$ cat config.mk
export PLATFORM = asap7
export DESIGN_NAME = fifo_sync_param_flat
export DESIGN_NICKNAME = d
export VERILOG_FILES = /design/src/rtl/fifo_pkg.sv /design/src/rtl/fifo_sync_param_if.sv /design/src/rtl/fifo_mem.sv /design/src/rtl/fifo_sync_param.sv /design/src/flat_wrapper.sv
export SDC_FILE = /design/constraint.sdc
export NUM_CORES = 1
export LEC_CHECK = 0
export ABC_AREA = 1
export CORE_ASPECT_RATIO = 0.9
export CORE_MARGIN = 1.2
export CORE_UTILIZATION = 53
export CORNER = BC
export DETAILED_ROUTE_END_ITERATION = 8
export DONT_BUFFER_PORTS = 1
export PLACE_DENSITY_LB_ADDON = 0.2
export SYNTH_ARGS = -nofsm -noshare
export SYNTH_HDL_FRONTEND = slang
export SYNTH_SLANG_ARGS = --single-unit
$ cat constraint.sdc
# times in ps, capacitances in fF
create_clock -name clock -period 490 [get_ports clock]
set_input_delay 0 -clock clock [delete_from_list [all_inputs] [get_ports clock]]
set_output_delay 0 -clock clock [all_outputs]
set_load 2 [all_outputs]
$ cat src/rtl/fifo_pkg.sv
// Shared constants and status bundle for the parametrised sync FIFO.
// Imported by the RTL and reused by monitors/scoreboards.
package fifo_pkg;

    localparam int FIFO_DATA_WIDTH = 8;
    localparam int FIFO_DEPTH      = 16;
    localparam int FIFO_AF_MARGIN  = 2;
    localparam int FIFO_AE_MARGIN  = 2;

    typedef struct packed {
        logic empty;
        logic almost_empty;
        logic almost_full;
        logic full;
    } fifo_status_t;

endpackage

$ cat src/rtl/fifo_sync_param_if.sv
// Producer/consumer bundle of the parametrised sync FIFO.
// master = traffic side, slave = FIFO side.
interface fifo_sync_param_if
    import fifo_pkg::*;
#(
    parameter int DATA_WIDTH = FIFO_DATA_WIDTH,
    parameter int DEPTH      = FIFO_DEPTH
);

    localparam int ADDR_W = $clog2(DEPTH);

    logic                  wn;
    logic                  rn;
    logic [DATA_WIDTH-1:0] data_in;
    logic [DATA_WIDTH-1:0] data_out;
    logic                  empty;
    logic                  full;
    logic                  almost_empty;
    logic                  almost_full;
    logic [ADDR_W:0]       count;
    logic                  overflow;
    logic                  underflow;

    modport master (
        output wn, rn, data_in,
        input  data_out, empty, full, almost_empty,
        input  almost_full, count, overflow, underflow
    );

    modport slave (
        input  wn, rn, data_in,
        output data_out, empty, full, almost_empty,
        output almost_full, count, overflow, underflow
    );

endinterface

$ cat src/rtl/fifo_mem.sv
// Dual-port register file: synchronous write, registered read.
// No reset; the read register holds when rd_en is low.
module fifo_mem #(
    parameter int DATA_WIDTH = 8,
    parameter int DEPTH      = 16,
    localparam int ADDR_W    = $clog2(DEPTH)
) (
    input  logic                  clock,
    input  logic                  wr_en,
    input  logic [ADDR_W-1:0]     wr_addr,
    input  logic [DATA_WIDTH-1:0] wr_data,
    input  logic                  rd_en,
    input  logic [ADDR_W-1:0]     rd_addr,
    output logic [DATA_WIDTH-1:0] rd_data
);

    logic [DATA_WIDTH-1:0] mem_q [DEPTH];
    logic [DATA_WIDTH-1:0] rd_data_q;

    // Same-slot read+write returns the old entry (full-FIFO pass case)
    always_ff @(posedge clock) begin
        if (wr_en) mem_q[wr_addr] <= wr_data;
        if (rd_en) rd_data_q <= mem_q[rd_addr];
    end

    assign rd_data = rd_data_q;

endmodule

$ cat src/rtl/fifo_sync_param.sv
// Parametrised synchronous FIFO with occupancy count, watermarks
// and registered overflow/underflow pulses.
module fifo_sync_param
    import fifo_pkg::*;
#(
    parameter int DATA_WIDTH = FIFO_DATA_WIDTH,
    parameter int DEPTH      = FIFO_DEPTH,
    parameter int AF_MARGIN  = FIFO_AF_MARGIN,
    parameter int AE_MARGIN  = FIFO_AE_MARGIN
) (
    input  logic             clock,
    input  logic             reset,
    fifo_sync_param_if.slave bus
);

    localparam int ADDR_W = $clog2(DEPTH);
    localparam int CNT_W  = ADDR_W + 1;

    localparam logic [CNT_W-1:0] FULL_LVL = CNT_W'(DEPTH);
    localparam logic [CNT_W-1:0] AF_LVL   = CNT_W'(DEPTH - AF_MARGIN);
    localparam logic [CNT_W-1:0] AE_LVL   = CNT_W'(AE_MARGIN);

    logic [ADDR_W-1:0]     wr_ptr_q, wr_ptr_d;
    logic [ADDR_W-1:0]     rd_ptr_q, rd_ptr_d;
    logic [CNT_W-1:0]      cnt_q, cnt_d;
    logic                  ovf_q, ovf_d;
    logic                  udf_q, udf_d;
    logic                  zero_q, zero_d;
    logic                  wr_en, rd_en;
    logic [DATA_WIDTH-1:0] rd_data;
    fifo_status_t          st;

    always_comb begin
        st.empty        = (cnt_q == '0);
        st.almost_empty = (cnt_q <= AE_LVL);
        st.almost_full  = (cnt_q >= AF_LVL);
        st.full         = (cnt_q == FULL_LVL);
    end

    always_comb begin
        wr_en    = bus.wn && (!st.full || bus.rn);
        rd_en    = bus.rn && !st.empty;
        wr_ptr_d = wr_ptr_q;
        rd_ptr_d = rd_ptr_q;
        cnt_d    = cnt_q;
        if (wr_en) wr_ptr_d = wr_ptr_q + ADDR_W'(1);
        if (rd_en) rd_ptr_d = rd_ptr_q + ADDR_W'(1);
        unique case ({wr_en, rd_en})
            2'b10:   cnt_d = cnt_q + CNT_W'(1);
            2'b01:   cnt_d = cnt_q - CNT_W'(1);
            default: cnt_d = cnt_q;
        endcase
        ovf_d  = bus.wn && st.full && !bus.rn;
        udf_d  = bus.rn && st.empty;
        // Mask the unreset read register until the first real read
        zero_d = zero_q && !rd_en;
    end

    always_ff @(posedge clock or negedge reset) begin
        if (!reset) begin
            wr_ptr_q <= '0;
            rd_ptr_q <= '0;
            cnt_q    <= '0;
            ovf_q    <= 1'b0;
            udf_q    <= 1'b0;
            zero_q   <= 1'b1;
        end else begin
            wr_ptr_q <= wr_ptr_d;
            rd_ptr_q <= rd_ptr_d;
            cnt_q    <= cnt_d;
            ovf_q    <= ovf_d;
            udf_q    <= udf_d;
            zero_q   <= zero_d;
        end
    end

    fifo_mem #(
        .DATA_WIDTH (DATA_WIDTH),
        .DEPTH      (DEPTH)
    ) u_mem (
        .clock   (clock),
        .wr_en   (wr_en),
        .wr_addr (wr_ptr_q),
        .wr_data (bus.data_in),
        .rd_en   (rd_en),
        .rd_addr (rd_ptr_q),
        .rd_data (rd_data)
    );

    assign bus.data_out     = zero_q ? '0 : rd_data;
    assign bus.empty        = st.empty;
    assign bus.almost_empty = st.almost_empty;
    assign bus.almost_full  = st.almost_full;
    assign bus.full         = st.full;
    assign bus.count        = cnt_q;
    assign bus.overflow     = ovf_q;
    assign bus.underflow    = udf_q;

endmodule
$ cat src/flat_wrapper.sv
// flat-port wrapper written by rule: the top's interface ports become plain ports
module fifo_sync_param_flat import fifo_pkg::*;
#(
    parameter int DATA_WIDTH = FIFO_DATA_WIDTH,
    parameter int DEPTH      = FIFO_DEPTH,
    parameter int AF_MARGIN  = FIFO_AF_MARGIN,
    parameter int AE_MARGIN  = FIFO_AE_MARGIN
)
  (clock, reset, bus_wn, bus_rn, bus_data_in, bus_data_out, bus_empty, bus_full, bus_almost_empty, bus_almost_full, bus_count, bus_overflow, bus_underflow);
  fifo_sync_param_if #(.DATA_WIDTH(DATA_WIDTH), .DEPTH(DEPTH)) bus_i ();
  input  logic clock;
  input  logic reset;
  input wire logic [$bits(bus_i.wn)-1:0] bus_wn;
  input wire logic [$bits(bus_i.rn)-1:0] bus_rn;
  input wire logic [$bits(bus_i.data_in)-1:0] bus_data_in;
  output wire logic [$bits(bus_i.data_out)-1:0] bus_data_out;
  output wire logic [$bits(bus_i.empty)-1:0] bus_empty;
  output wire logic [$bits(bus_i.full)-1:0] bus_full;
  output wire logic [$bits(bus_i.almost_empty)-1:0] bus_almost_empty;
  output wire logic [$bits(bus_i.almost_full)-1:0] bus_almost_full;
  output wire logic [$bits(bus_i.count)-1:0] bus_count;
  output wire logic [$bits(bus_i.overflow)-1:0] bus_overflow;
  output wire logic [$bits(bus_i.underflow)-1:0] bus_underflow;
  assign bus_i.wn = bus_wn;
  assign bus_i.rn = bus_rn;
  assign bus_i.data_in = bus_data_in;
  assign bus_data_out = bus_i.data_out;
  assign bus_empty = bus_i.empty;
  assign bus_full = bus_i.full;
  assign bus_almost_empty = bus_i.almost_empty;
  assign bus_almost_full = bus_i.almost_full;
  assign bus_count = bus_i.count;
  assign bus_overflow = bus_i.overflow;
  assign bus_underflow = bus_i.underflow;
  fifo_sync_param #(.DATA_WIDTH(DATA_WIDTH), .DEPTH(DEPTH), .AF_MARGIN(AF_MARGIN), .AE_MARGIN(AE_MARGIN)) u_core (.clock(clock), .reset(reset), .bus(bus_i));
endmodule
==> results of run 1 <==
-- kinds of logic after synthesis --
logic type,after synthesis,share of synthesized area (%)
XOR/XNOR,8,1.07
AND/OR/NAND/NOR,138,11.4
adder cells (fa/ha/maj),2,0.341
other,1,0.0365
AO/OA/AOI/OAI,413,38.6
buffers and inverters,231,10.4
flip-flops,152,38.2
-- layer usage --
layer  GRT usage (%)  wire [µm]  up-vias
M1                 -          -     3062
M2              26.1       1090     4379
M3              17.3       1070      381
M4              2.66        214       27
M5              1.79         34        0
M6                 0          0        0
M7                 0          0        -
-- worst min-delay path, cell delays in order --
cell	delay, ps
BUFx2	11
INVx1	56
OAI21x1	11
-- sequential cells by signal, summed over array words and instances (netlist names) --
register,count
u_core.bus.overflow,1
u_core.bus.count,5
u_core.u_mem.rd_data,8
u_core.zero_q,1
u_core.u_mem.mem_q,128
u_core.wr_ptr_q,4
u_core.rd_ptr_q,4
u_core.bus.underflow,1
-- synthesized netlist by cell type, drive strengths merged --
cell type  number  share of area [%]
OAI21         278                 27
INV           172                6.5
DFFHQN        136                 33
AO21           82                6.0
NAND2          63                5.8
BUF            59                3.9
AOI21          45                4.4
NOR2           45                3.3
DFFASRHQN      16                5.1
AND2           13               0.95
AND3            8               0.58
XOR2            8                1.1
OR3             6               0.44
AOI221          5               0.85
NAND3           3               0.40
OA21            3               0.26
FA              2               0.34
TIEHI           1              0.037
-- final cells by class --
cell class | instances | share of cell area [%]
sequential | 152 | 35.8
timing repair buffer | 39 | 2.32
clock inverter | 6 | 0.423
clock buffer | 26 | 4.20
inverter | 172 | 6.09
multi-input combinational | 561 | 48.2
tap | 104 | 2.38
tie | 16 | 0.548
-- cells in the final DEF (no fill, tap or decap), types with 13 or more instances in the layout --
cell / n
TIEHIx1: 16
INVx1: 166
NAND2x1: 39
AOI21x1: 45
DFFASRHQNx1: 16
AND2x2: 13
DFFHQNx1: 136
BUFx10: 16
OAI21x1: 278
BUFx2: 34
NAND2x2: 24
AO21x1: 82
NOR2x1: 45
-- path summary, 6_finish.rpt --
kind	end	start	slack (ps)
min in group asynchronous	u_core.bus.overflow	reset	8
worst max-delay path	u_core.bus.count[4]	u_core.bus.count[3]	136
worst min register to register	u_core.zero_q	u_core.zero_q	41
worst max register to register	u_core.bus.count[4]	u_core.bus.count[3]	136
max in group asynchronous	u_core.bus.underflow	reset	439
worst min-delay path	u_core.u_mem.mem_q[14][7]	bus_data_in[7]	3
-- report_power, final --
part / total, mW / leakage, nW / switching (mW) / internal [mW]
Sequential: 1.04 / 23.3 / 0.153 / 0.889
Clock: 0.511 / 5.52 / 0.198 / 0.313
Combinational: 1.48 / 37.5 / 0.962 / 0.517
==> out/summary.md, run 1 <==
## Floorplanning
• die span in y: 16.7 µm
• starting utilization of the core area: 54.1%
• Boundary Pins: 31
• DIE AREA: 304 µm²
• number of placement rows: 52
• Core Box Area: 221 µm²
• horizontal die dimension: 18.2 µm

## Critical path
• worst setup path category: flop to flop
• cell repeated most along the worst path: OAI21x1
• cell-by-cell listing of the critical path: NAND3x1 > OAI21x1 > NOR2x1 > FAx1 > INVx1 > NAND2x1 > OAI21x1 > BUFx2 > OAI21x1 > OAI21x1 > NAND2x1 > BUFx2
• buffering stage count on the worst path with inverters included: 3
• worst r2r path cells: 12
• Max stage delay on crit path: 69 ps
• critical path arrival: 404 ps
• worst-path cell with the longest stage delay: OAI21x1
• endpoint required time on the critical path: 540 ps
• top fanout value on the critical path: 23
• startpoint kind of the worst setup timing path: flop
• Worst path depth: 12
• family with the most delay on the worst path: simple AND/OR/NAND/NOR gates
• capturing element type of the critical path: flop

## Place
• Port Buffers: 0
• hpwl dp: 1590 µm
• total placed cells including tap cells: 1013
• post-placement setup slack: 145 ps
• Cell Area, Placed: 119 µm²
• gpl congestion: 0.550

## Detailed routing
• total wirelength of the detailed-routed design: 2400 µm
• total number of vias: 7849
• number of nets still failing antenna checks after routing: 0
• number of DRC markers after the initial detailed-route iteration: 153
• WL/cell: 2.23 µm
• DRC errors left: 0
• iteration count of the initial detailed-routing pass: 4
• via count normalized by instance count: 7.29

## Logic synthesis
• Distinct cells, synth: 25
• synthesized cell area: 120 µm²
• synthesized netlist cell count: 945
• Ys Warns: 1
• number of synthesized register bits: 152
• share of the yosys chip area belonging to registers: 38.2%
• mean area per synthesized cell: 0.127 µm²

## CTS
• root cell of the clock tree: BUFx4
• Num Clock Sinks: 152
• H-tree depth reported by CTS: 4
• TritonCTS clock tree: built
• cts hold-fix bufs: 31
• Inserted Clock Buffers: 17
• Clock Tree Buf Depth: 2
• # Post-CTS Setup Buffers: 0
• Clk Latency, worst-skew pair: 63 ps
• register clock-pin slew on the reported worst setup and hold paths: 14 ps
• count of cells resized by post-cts repair: 0

## Min path
• depth of the worst hold-timing path: 3
• worst hold path type: input pin to flop

## Timing
• post-route fraction of the period consumed by the critical path: 72.2%
• setup repair after global routing missed its margin: no
• slew margin rel.: 32.4%
• final count of negative-setup-slack endpoints: 0
• slew at the pin closest to its max-slew limit: 216 ps
• number of endpoints with negative hold slack in the final report: 0
• fmax: 2830 MHz
• largest clock skew in the final design: 4.08 ps
• final-layout setup total negative slack: 0 ps
• number of max-slew violations in the final report: 0
• least setup slack across all paths after layout: 136 ps
• tightest hold margin: 3.14 ps
• crit path time final: 354 ps

## Finish
• area delta synth->final: 6.61%
• filler cell count: 1173
• post-route design area: 128 µm²
• Final Instance Count excl. Fillers: 1076
• fin nets: 973
• share of the core filled with cells in the final layout: 57.7%
• ratio of cells with drive above 1 in the final layout: 12.9%
• diodes inserted: 0
• total area of multi-input combinational cells: 61.6 µm²
• area occupied by registers: 45.7 µm²

## Status
• result of the run: complete, no violations

## Global route
• pin count of the biggest net entering global routing: 66
• first-pass GRT wire length: 3790 µm
• global-route total usage across every layer: 9.76%
• vias in the first global route: 6809
• overflow left after global routing: 0

## Pwr
• Leakage: 66.3 nW
• power density over the cells: 23800 mW/mm²
• Power Total: 3.03 mW
• maximum VDD drop: 9590 µV

## Flow run
• Max-Cap Viols: 0

Note: power is estimated with default switching activity, not from simulation.
==> inputs of run 2 (changes only) <==
==> constraint.sdc (replaced) <==
# times in ps, capacitances in fF
create_clock -name clock -period 305 [get_ports clock]
set_input_delay 0 -clock clock [delete_from_list [all_inputs] [get_ports clock]]
set_output_delay 0 -clock clock [all_outputs]
set_load 2 [all_outputs]
==> run 2 against run 1 <==
Combinational power rose by 65%. Die area did not move. Count of clock-buffer cells in the layout rose by 1. Sequential cell count did not move. Core utilization rose by 0.52 points. Sequential power rose by 57%. Sequential share of layout area fell by 0.32 points. Fmax rose by 33%. Worst setup slack got worse by 97 ps. Largest cell class unchanged. Largest power group unchanged.
==> out/summary.md, run 2 (synthesis results as in run 1) <==
## Place
• Cell Area, Placed: 121 µm², was 119 µm²
• Port Buffers: 0, unchanged
• hpwl dp: 1620 µm, was 1590 µm
• total placed cells including tap cells: 1029, was 1013
• gpl congestion: 0.557, was 0.550
• post-placement setup slack: 47.6 ps, was 145 ps

## Pwr
• switching part of the total: 43.7%, was 43.3%
• power density over the cells: 37500 mW/mm², was 23800 mW/mm²
• Leakage: 67.5 nW, was 66.3 nW
• Power Total: 4.83 mW, was 3.03 mW
• portion of total power attributed to combinational logic: 50.6%, was 48.8%
• total internal power: 2.72 mW, was 1.72 mW
• maximum VDD drop: 12400 µV, was 9590 µV
• switching component of the power: 2.11 mW, was 1.31 mW
• Clk pwr share: 15.6%, was 16.8%
• portion of total power attributed to sequential cells: 33.8%, was 34.4%

## Timing
• number of max-slew violations in the final report: 0, unchanged
• slew margin rel.: 45.7%, was 32.4%
• post-route fraction of the period consumed by the critical path: 87.0%, was 72.2%
• least setup slack across all paths after layout: 39.5 ps, was 136 ps
• slew at the pin closest to its max-slew limit: 174 ps, was 216 ps
• final-layout setup total negative slack: 0 ps, unchanged
• fmax: 3770 MHz, was 2830 MHz
• largest clock skew in the final design: 5.29 ps, was 4.08 ps
• crit path time final: 265 ps, was 354 ps
• tightest hold margin: 2.65 ps, was 3.14 ps
• setup repair after global routing missed its margin: no, unchanged
• number of endpoints with negative hold slack in the final report: 0, unchanged
• final count of negative-setup-slack endpoints: 0, unchanged

## Critical path
• critical path arrival: 314 ps, was 404 ps
• capturing element type of the critical path: flop, unchanged
• worst setup path category: flop to flop, unchanged
• top fanout value on the critical path: 6, was 23
• endpoint required time on the critical path: 354 ps, was 540 ps
• register-to-register setup slack: 40 ps, was 136 ps
• startpoint kind of the worst setup timing path: flop, unchanged

## Finish
• total area of multi-input combinational cells: 61.6 µm², unchanged
• Final Instance Count excl. Fillers: 1092, was 1076
• post-route design area: 129 µm², was 128 µm²
• area occupied by registers: 45.7 µm², unchanged
• commonest non-fill, non-tap cells in the layout: OAI21x1 (278), INVx1 (167), DFFHQNx1 (136), was OAI21x1 (278), INVx1 (166), DFFHQNx1 (136)
• ratio of cells with drive above 1 in the final layout: 14.2%, was 12.9%
• max reg flops: 128, unchanged
• diodes inserted: 0, unchanged
• largest register by flop count: u_core.u_mem.mem_q, unchanged
• share of the core filled with cells in the final layout: 58.2%, was 57.7%
• area delta synth->final: 7.57%, was 6.61%
• filler cell count: 1171, was 1173
• most frequent standard cell in the layout excluding fill and tap cells: OAI21x1, unchanged
• fin nets: 990, was 973

## Floorplanning
• horizontal die dimension: 18.2 µm, unchanged
• DIE AREA: 304 µm², unchanged
• Boundary Pins: 31, unchanged
• Core Box Area: 221 µm², unchanged
• number of placement rows: 52, unchanged
• starting utilization of the core area: 54.1%, unchanged
• die span in y: 16.7 µm, unchanged

## Flow run
• Max-Cap Viols: 0, unchanged

## CTS
• root cell of the clock tree: BUFx4, unchanged
• register clock-pin slew on the reported worst setup and hold paths: 13 ps, was 14 ps
• TritonCTS clock tree: built, unchanged
• count of cells resized by post-cts repair: 0, unchanged
• Inserted Clock Buffers: 17, unchanged
• Clk Latency, worst-skew pair: 64 ps, was 63 ps
• H-tree depth reported by CTS: 4, unchanged
• cts hold-fix bufs: 32, was 31
• Clock Tree Buf Depth: 2, unchanged
• Num Clock Sinks: 152, unchanged
• # Post-CTS Setup Buffers: 0, unchanged

## Detailed routing
• DRC errors left: 0, unchanged
• iteration count of the initial detailed-routing pass: 3, was 4
• WL/cell: 2.22 µm, was 2.23 µm
• via count normalized by instance count: 7.31, was 7.29
• number of nets still failing antenna checks after routing: 0, unchanged
• total number of vias: 7981, was 7849
• number of DRC markers after the initial detailed-route iteration: 137, was 153
• total wirelength of the detailed-routed design: 2430 µm, was 2400 µm

## Global route
• vias in the first global route: 6952, was 6809
• global-route total usage across every layer: 9.86%, was 9.76%
• first-pass GRT wire length: 3820 µm, was 3790 µm
• overflow left after global routing: 0, unchanged
• pin count of the biggest net entering global routing: 53, was 66

## Min path
• worst hold path type: input pin to flop, unchanged

## Status
• result of the run: complete, no violations, unchanged

==> run 2: final cells by class <==
class | instances | area share [%]
Multi-Input combinational cell | 561 | 47.8
Sequential cell | 152 | 35.5
Inverter | 172 | 6.03
Clock buffer | 27 | 3.92
Timing Repair Buffer | 56 | 3.62
Tap cell | 104 | 2.35
Tie cell | 16 | 0.543
Clock inverter | 4 | 0.238
==> run 2: metal layers <==
layer,up-vias,wire [µm],track usage [%]
M7,-,0,0
M6,0,0,0
M5,0,27,1.49
M4,32,208,2.58
M3,392,1110,18.2
M2,4462,1090,25.9
M1,3095,-,-
==> run 2: power by group through the flow <==
stage / sequential, mW / combinational (mW) / clock [mW]
final: 1.63 / 2.44 / 0.754
after global routing: 1.65 / 2.56 / 0.783
after CTS: 1.63 / 2.44 / 0.758
after detailed placement: 1.66 / 2.42 / 0
after global placement: 1.65 / 2.41 / 0
after floorplan: 1.62 / 2.22 / 0
==> run 2: worst max-delay path, stage by stage, from the launching register on <==
cell and delay, ps:
DFFASRHQNx1 65, NAND3x1 30, OAI21x1 13, NOR2x1 23
FAx1 19, INVx1 20, NAND2x1 12, INVx1 11
OAI21x1 9, NAND2x1 13, NAND3x1 9, NAND2x1 9
BUFx2 14
==> run 2: worst paths after layout <==
| path | from | to | depth (start not counted) |
|---|---|---|---|
| setup reg to reg | u_core.bus.count[3] | u_core.bus.count[4] | 12 |
| hold reg to reg | u_core.zero_q | u_core.zero_q | 1 |
| max in group asynchronous | reset | u_core.wr_ptr_q[2] | 8 |
| min in group asynchronous | reset | u_core.wr_ptr_q[1] | 7 |
| setup / recovery | u_core.bus.count[3] | u_core.bus.count[4] | 12 |
| hold / removal | bus_wn | u_core.wr_ptr_q[0] | 5 |
==> inputs of run 3 (changes only) <==
--- a/config.mk
+++ b/config.mk
@@ -12,7 +12,7 @@
 export CORNER = BC
 export DETAILED_ROUTE_END_ITERATION = 8
 export DONT_BUFFER_PORTS = 1
-export PLACE_DENSITY_LB_ADDON = 0.2
+export PLACE_DENSITY = 0.83
 export SYNTH_ARGS = -nofsm -noshare
 export SYNTH_HDL_FRONTEND = slang
 export SYNTH_SLANG_ARGS = --single-unit
==> run 3 against run 2 <==
Worst setup slack worse by 0.65 ps. Worst hold slack worse by 1.5 ps. Die area unchanged. Sequential power hardly changed. Routed wire length decreased by 3.9%. Design area increased by 0.27%. First-iteration DRC count down 36%. Combinational power hardly changed. Global-route usage is 0.31 points lower. Largest cell class unchanged.
==> out/summary.md, run 3 (synthesis results as in run 1) <==
## Timing
• slew margin rel.: 44.9%, was 45.7%
• setup repair after global routing missed its margin: no, unchanged
• final count of negative-setup-slack endpoints: 0, unchanged
• number of endpoints with negative hold slack in the final report: 0, unchanged
• final-layout setup total negative slack: 0 ps, unchanged
• largest clock skew in the final design: 6.56 ps, was 5.29 ps
• number of max-slew violations in the final report: 0, unchanged
• fmax: 3760 MHz, was 3770 MHz
• crit path time final: 266 ps, was 265 ps
• post-route fraction of the period consumed by the critical path: 87.3%, was 87.0%
• slew at the pin closest to its max-slew limit: 176 ps, was 174 ps

## CTS
• Inserted Clock Buffers: 17, unchanged
• Clock Tree Buf Depth: 2, unchanged
• root cell of the clock tree: BUFx4, unchanged
• Num Clock Sinks: 152, unchanged
• Clk Latency, worst-skew pair: 65 ps, was 64 ps
• count of cells resized by post-cts repair: 0, unchanged
• register clock-pin slew on the reported worst setup and hold paths: 12 ps, was 13 ps
• TritonCTS clock tree: built, unchanged
• H-tree depth reported by CTS: 4, unchanged

## Global route
• global-route total usage across every layer: 9.56%, was 9.86%
• vias in the first global route: 7257, was 6952
• first-pass GRT wire length: 3770 µm, was 3820 µm
• pin count of the biggest net entering global routing: 50, was 53
• overflow left after global routing: 0, unchanged

## Critical path
• worst-path cell with the longest stage delay: DFFASRHQNx1, unchanged
• worst setup path category: flop to flop, unchanged
• family with the most delay on the worst path: simple AND/OR/NAND/NOR gates, unchanged
• Max stage delay on crit path: 66 ps, was 65 ps
• capturing element type of the critical path: flop, unchanged
• buffering stage count on the worst path with inverters included: 3, unchanged
• launch point of the worst path: u_core.bus.count[3], unchanged
• cell repeated most along the worst path: NAND2x1, unchanged
• endpoint required time on the critical path: 357 ps, was 354 ps
• top fanout value on the critical path: 6, unchanged
• Crit Reg-Reg Startpoint: u_core.bus.count[3], unchanged
• critical path arrival: 319 ps, was 314 ps
• startpoint kind of the worst setup timing path: flop, unchanged
• register-to-register setup slack: 39 ps, was 40 ps
• cell-by-cell listing of the critical path: NAND3x1 > OAI21x1 > NOR2x1 > FAx1 > INVx1 > NAND2x1 > INVx1 > OAI21x1 > NAND2x1 > NAND3x1 > NAND2x1 > BUFx2, unchanged

## Pwr
• switching component of the power: 2.11 mW, about the same
• Clk pwr share: 16.6%, was 15.6%
• portion of total power attributed to sequential cells: 33.4%, was 33.8%
• power density over the cells: 37700 mW/mm², was 37500 mW/mm²
• switching part of the total: 43.4%, was 43.7%
• Leakage: 68.1 nW, was 67.5 nW
• portion of total power attributed to combinational logic: 50.0%, was 50.6%
• Power Total: 4.87 mW, was 4.83 mW
• maximum VDD drop: 13400 µV, was 12400 µV
• total internal power: 2.76 mW, was 2.72 mW

## Place
• gpl congestion: 0.580, was 0.557
• Port Buffers: 0, unchanged
• hpwl dp: 1590 µm, was 1620 µm
• Cell Area, Placed: 121 µm², about the same

## Detailed routing
• total number of vias: 8082, was 7981
• number of nets still failing antenna checks after routing: 0, unchanged
• total wirelength of the detailed-routed design: 2330 µm, was 2430 µm
• iteration count of the initial detailed-routing pass: 4, was 3
• number of DRC markers after the initial detailed-route iteration: 87, was 137
• WL/cell: 2.14 µm, was 2.22 µm
• via count normalized by instance count: 7.42, was 7.31
• DRC errors left: 0, unchanged

## Floorplanning
• Core Box Area: 221 µm², unchanged
• Boundary Pins: 31, unchanged
• horizontal die dimension: 18.2 µm, unchanged
• starting utilization of the core area: 54.1%, unchanged
• die span in y: 16.7 µm, unchanged
• number of placement rows: 52, unchanged
• DIE AREA: 304 µm², unchanged

## Finish
• commonest non-fill, non-tap cells in the layout: OAI21x1 (278), INVx1 (166), DFFHQNx1 (136), was OAI21x1 (278), INVx1 (167), DFFHQNx1 (136)
• ratio of cells with drive above 1 in the final layout: 14.0%, was 14.2%
• share of the core filled with cells in the final layout: 58.3%, was 58.2%
• diodes inserted: 0, unchanged
• post-route design area: 129 µm², about the same
• most frequent standard cell in the layout excluding fill and tap cells: OAI21x1, unchanged
• largest register by flop count: u_core.u_mem.mem_q, unchanged
• area delta synth->final: 7.87%, was 7.57%
• max reg flops: 128, unchanged
• fin nets: 987, was 990

## Flow run
• Max-Cap Viols: 0, unchanged

## Min path
• worst hold path type: input pin to flop, unchanged
• worst min-delay path startpoint: bus_wn, unchanged

## Status
• result of the run: complete, no violations, unchanged

[run 3: worst register-to-register path: stages, from the launching register on]
cell	delay, ps
DFFASRHQNx1	66
NAND3x1	33
OAI21x1	14
NOR2x1	24
FAx1	21
INVx1	21
NAND2x1	13
INVx1	11
OAI21x1	9
NAND2x1	14
NAND3x1	9
NAND2x1	8
BUFx2	14
[run 3: layout make-up]
class                           instances  area, µm²
Fill cell                            1115       92.2
Multi-Input combinational cell        561       61.6
Sequential cell                       152       45.7
Inverter                              172       7.77
Clock buffer                           25       5.29
Timing Repair Buffer                   53       4.52
Tap cell                              104       3.03
Tie cell                               16      0.700
Clock inverter                          6      0.554
[run 3: worst paths after layout]
path,cells past startpoint,end
max in group asynchronous,8,u_core.wr_ptr_q[1]
worst max-delay path,12,u_core.bus.count[4]
worst max register to register,12,u_core.bus.count[4]
worst min register to register,1,u_core.zero_q
min in group asynchronous,7,u_core.wr_ptr_q[2]
worst min-delay path,5,u_core.wr_ptr_q[0]
[run 3: per-stage QoR]
step	std cells	hold slack, ps	worst slack, ps
floorplan	960	-25.8	60.3
global placement	1026	-19.1	50.4
detailed placement	1026	-18.9	45.0
CTS	1089	0.521	43.0
global route	1089	0.192	29.3
finish	1089	1.11	38.9
[run 3: power groups by stage]
| stage | Clock [mW] | Sequential [mW] | Combinational (mW) |
|---|---|---|---|
| 2_1_floorplan | 0 | 1.62 | 2.22 |
| 5_1_grt | 0.831 | 1.65 | 2.55 |
| 3_3_place_gp | 0 | 1.65 | 2.38 |
| 6_report | 0.808 | 1.63 | 2.44 |
| 4_1_cts | 0.811 | 1.63 | 2.43 |
| 3_5_place_dp | 0 | 1.65 | 2.41 |
[run 3: repair_timing]
action | CTS | global route
endpoints found under the hold margin | 159 | 0
hold buffers | 32 | 0
setup buffers | 0 | 0
[run 3: per-layer routing]
layer	vias to the layer above	wire [µm]	global-route usage [%]	share of wire, %
M4	39	309	3.00	13
M3	516	1090	17.9	47
M2	4438	893	24.1	38
M1	3089	-	-	-
M6	0	0	0	0
M5	0	41	1.74	1.8
M7	-	0	0	0
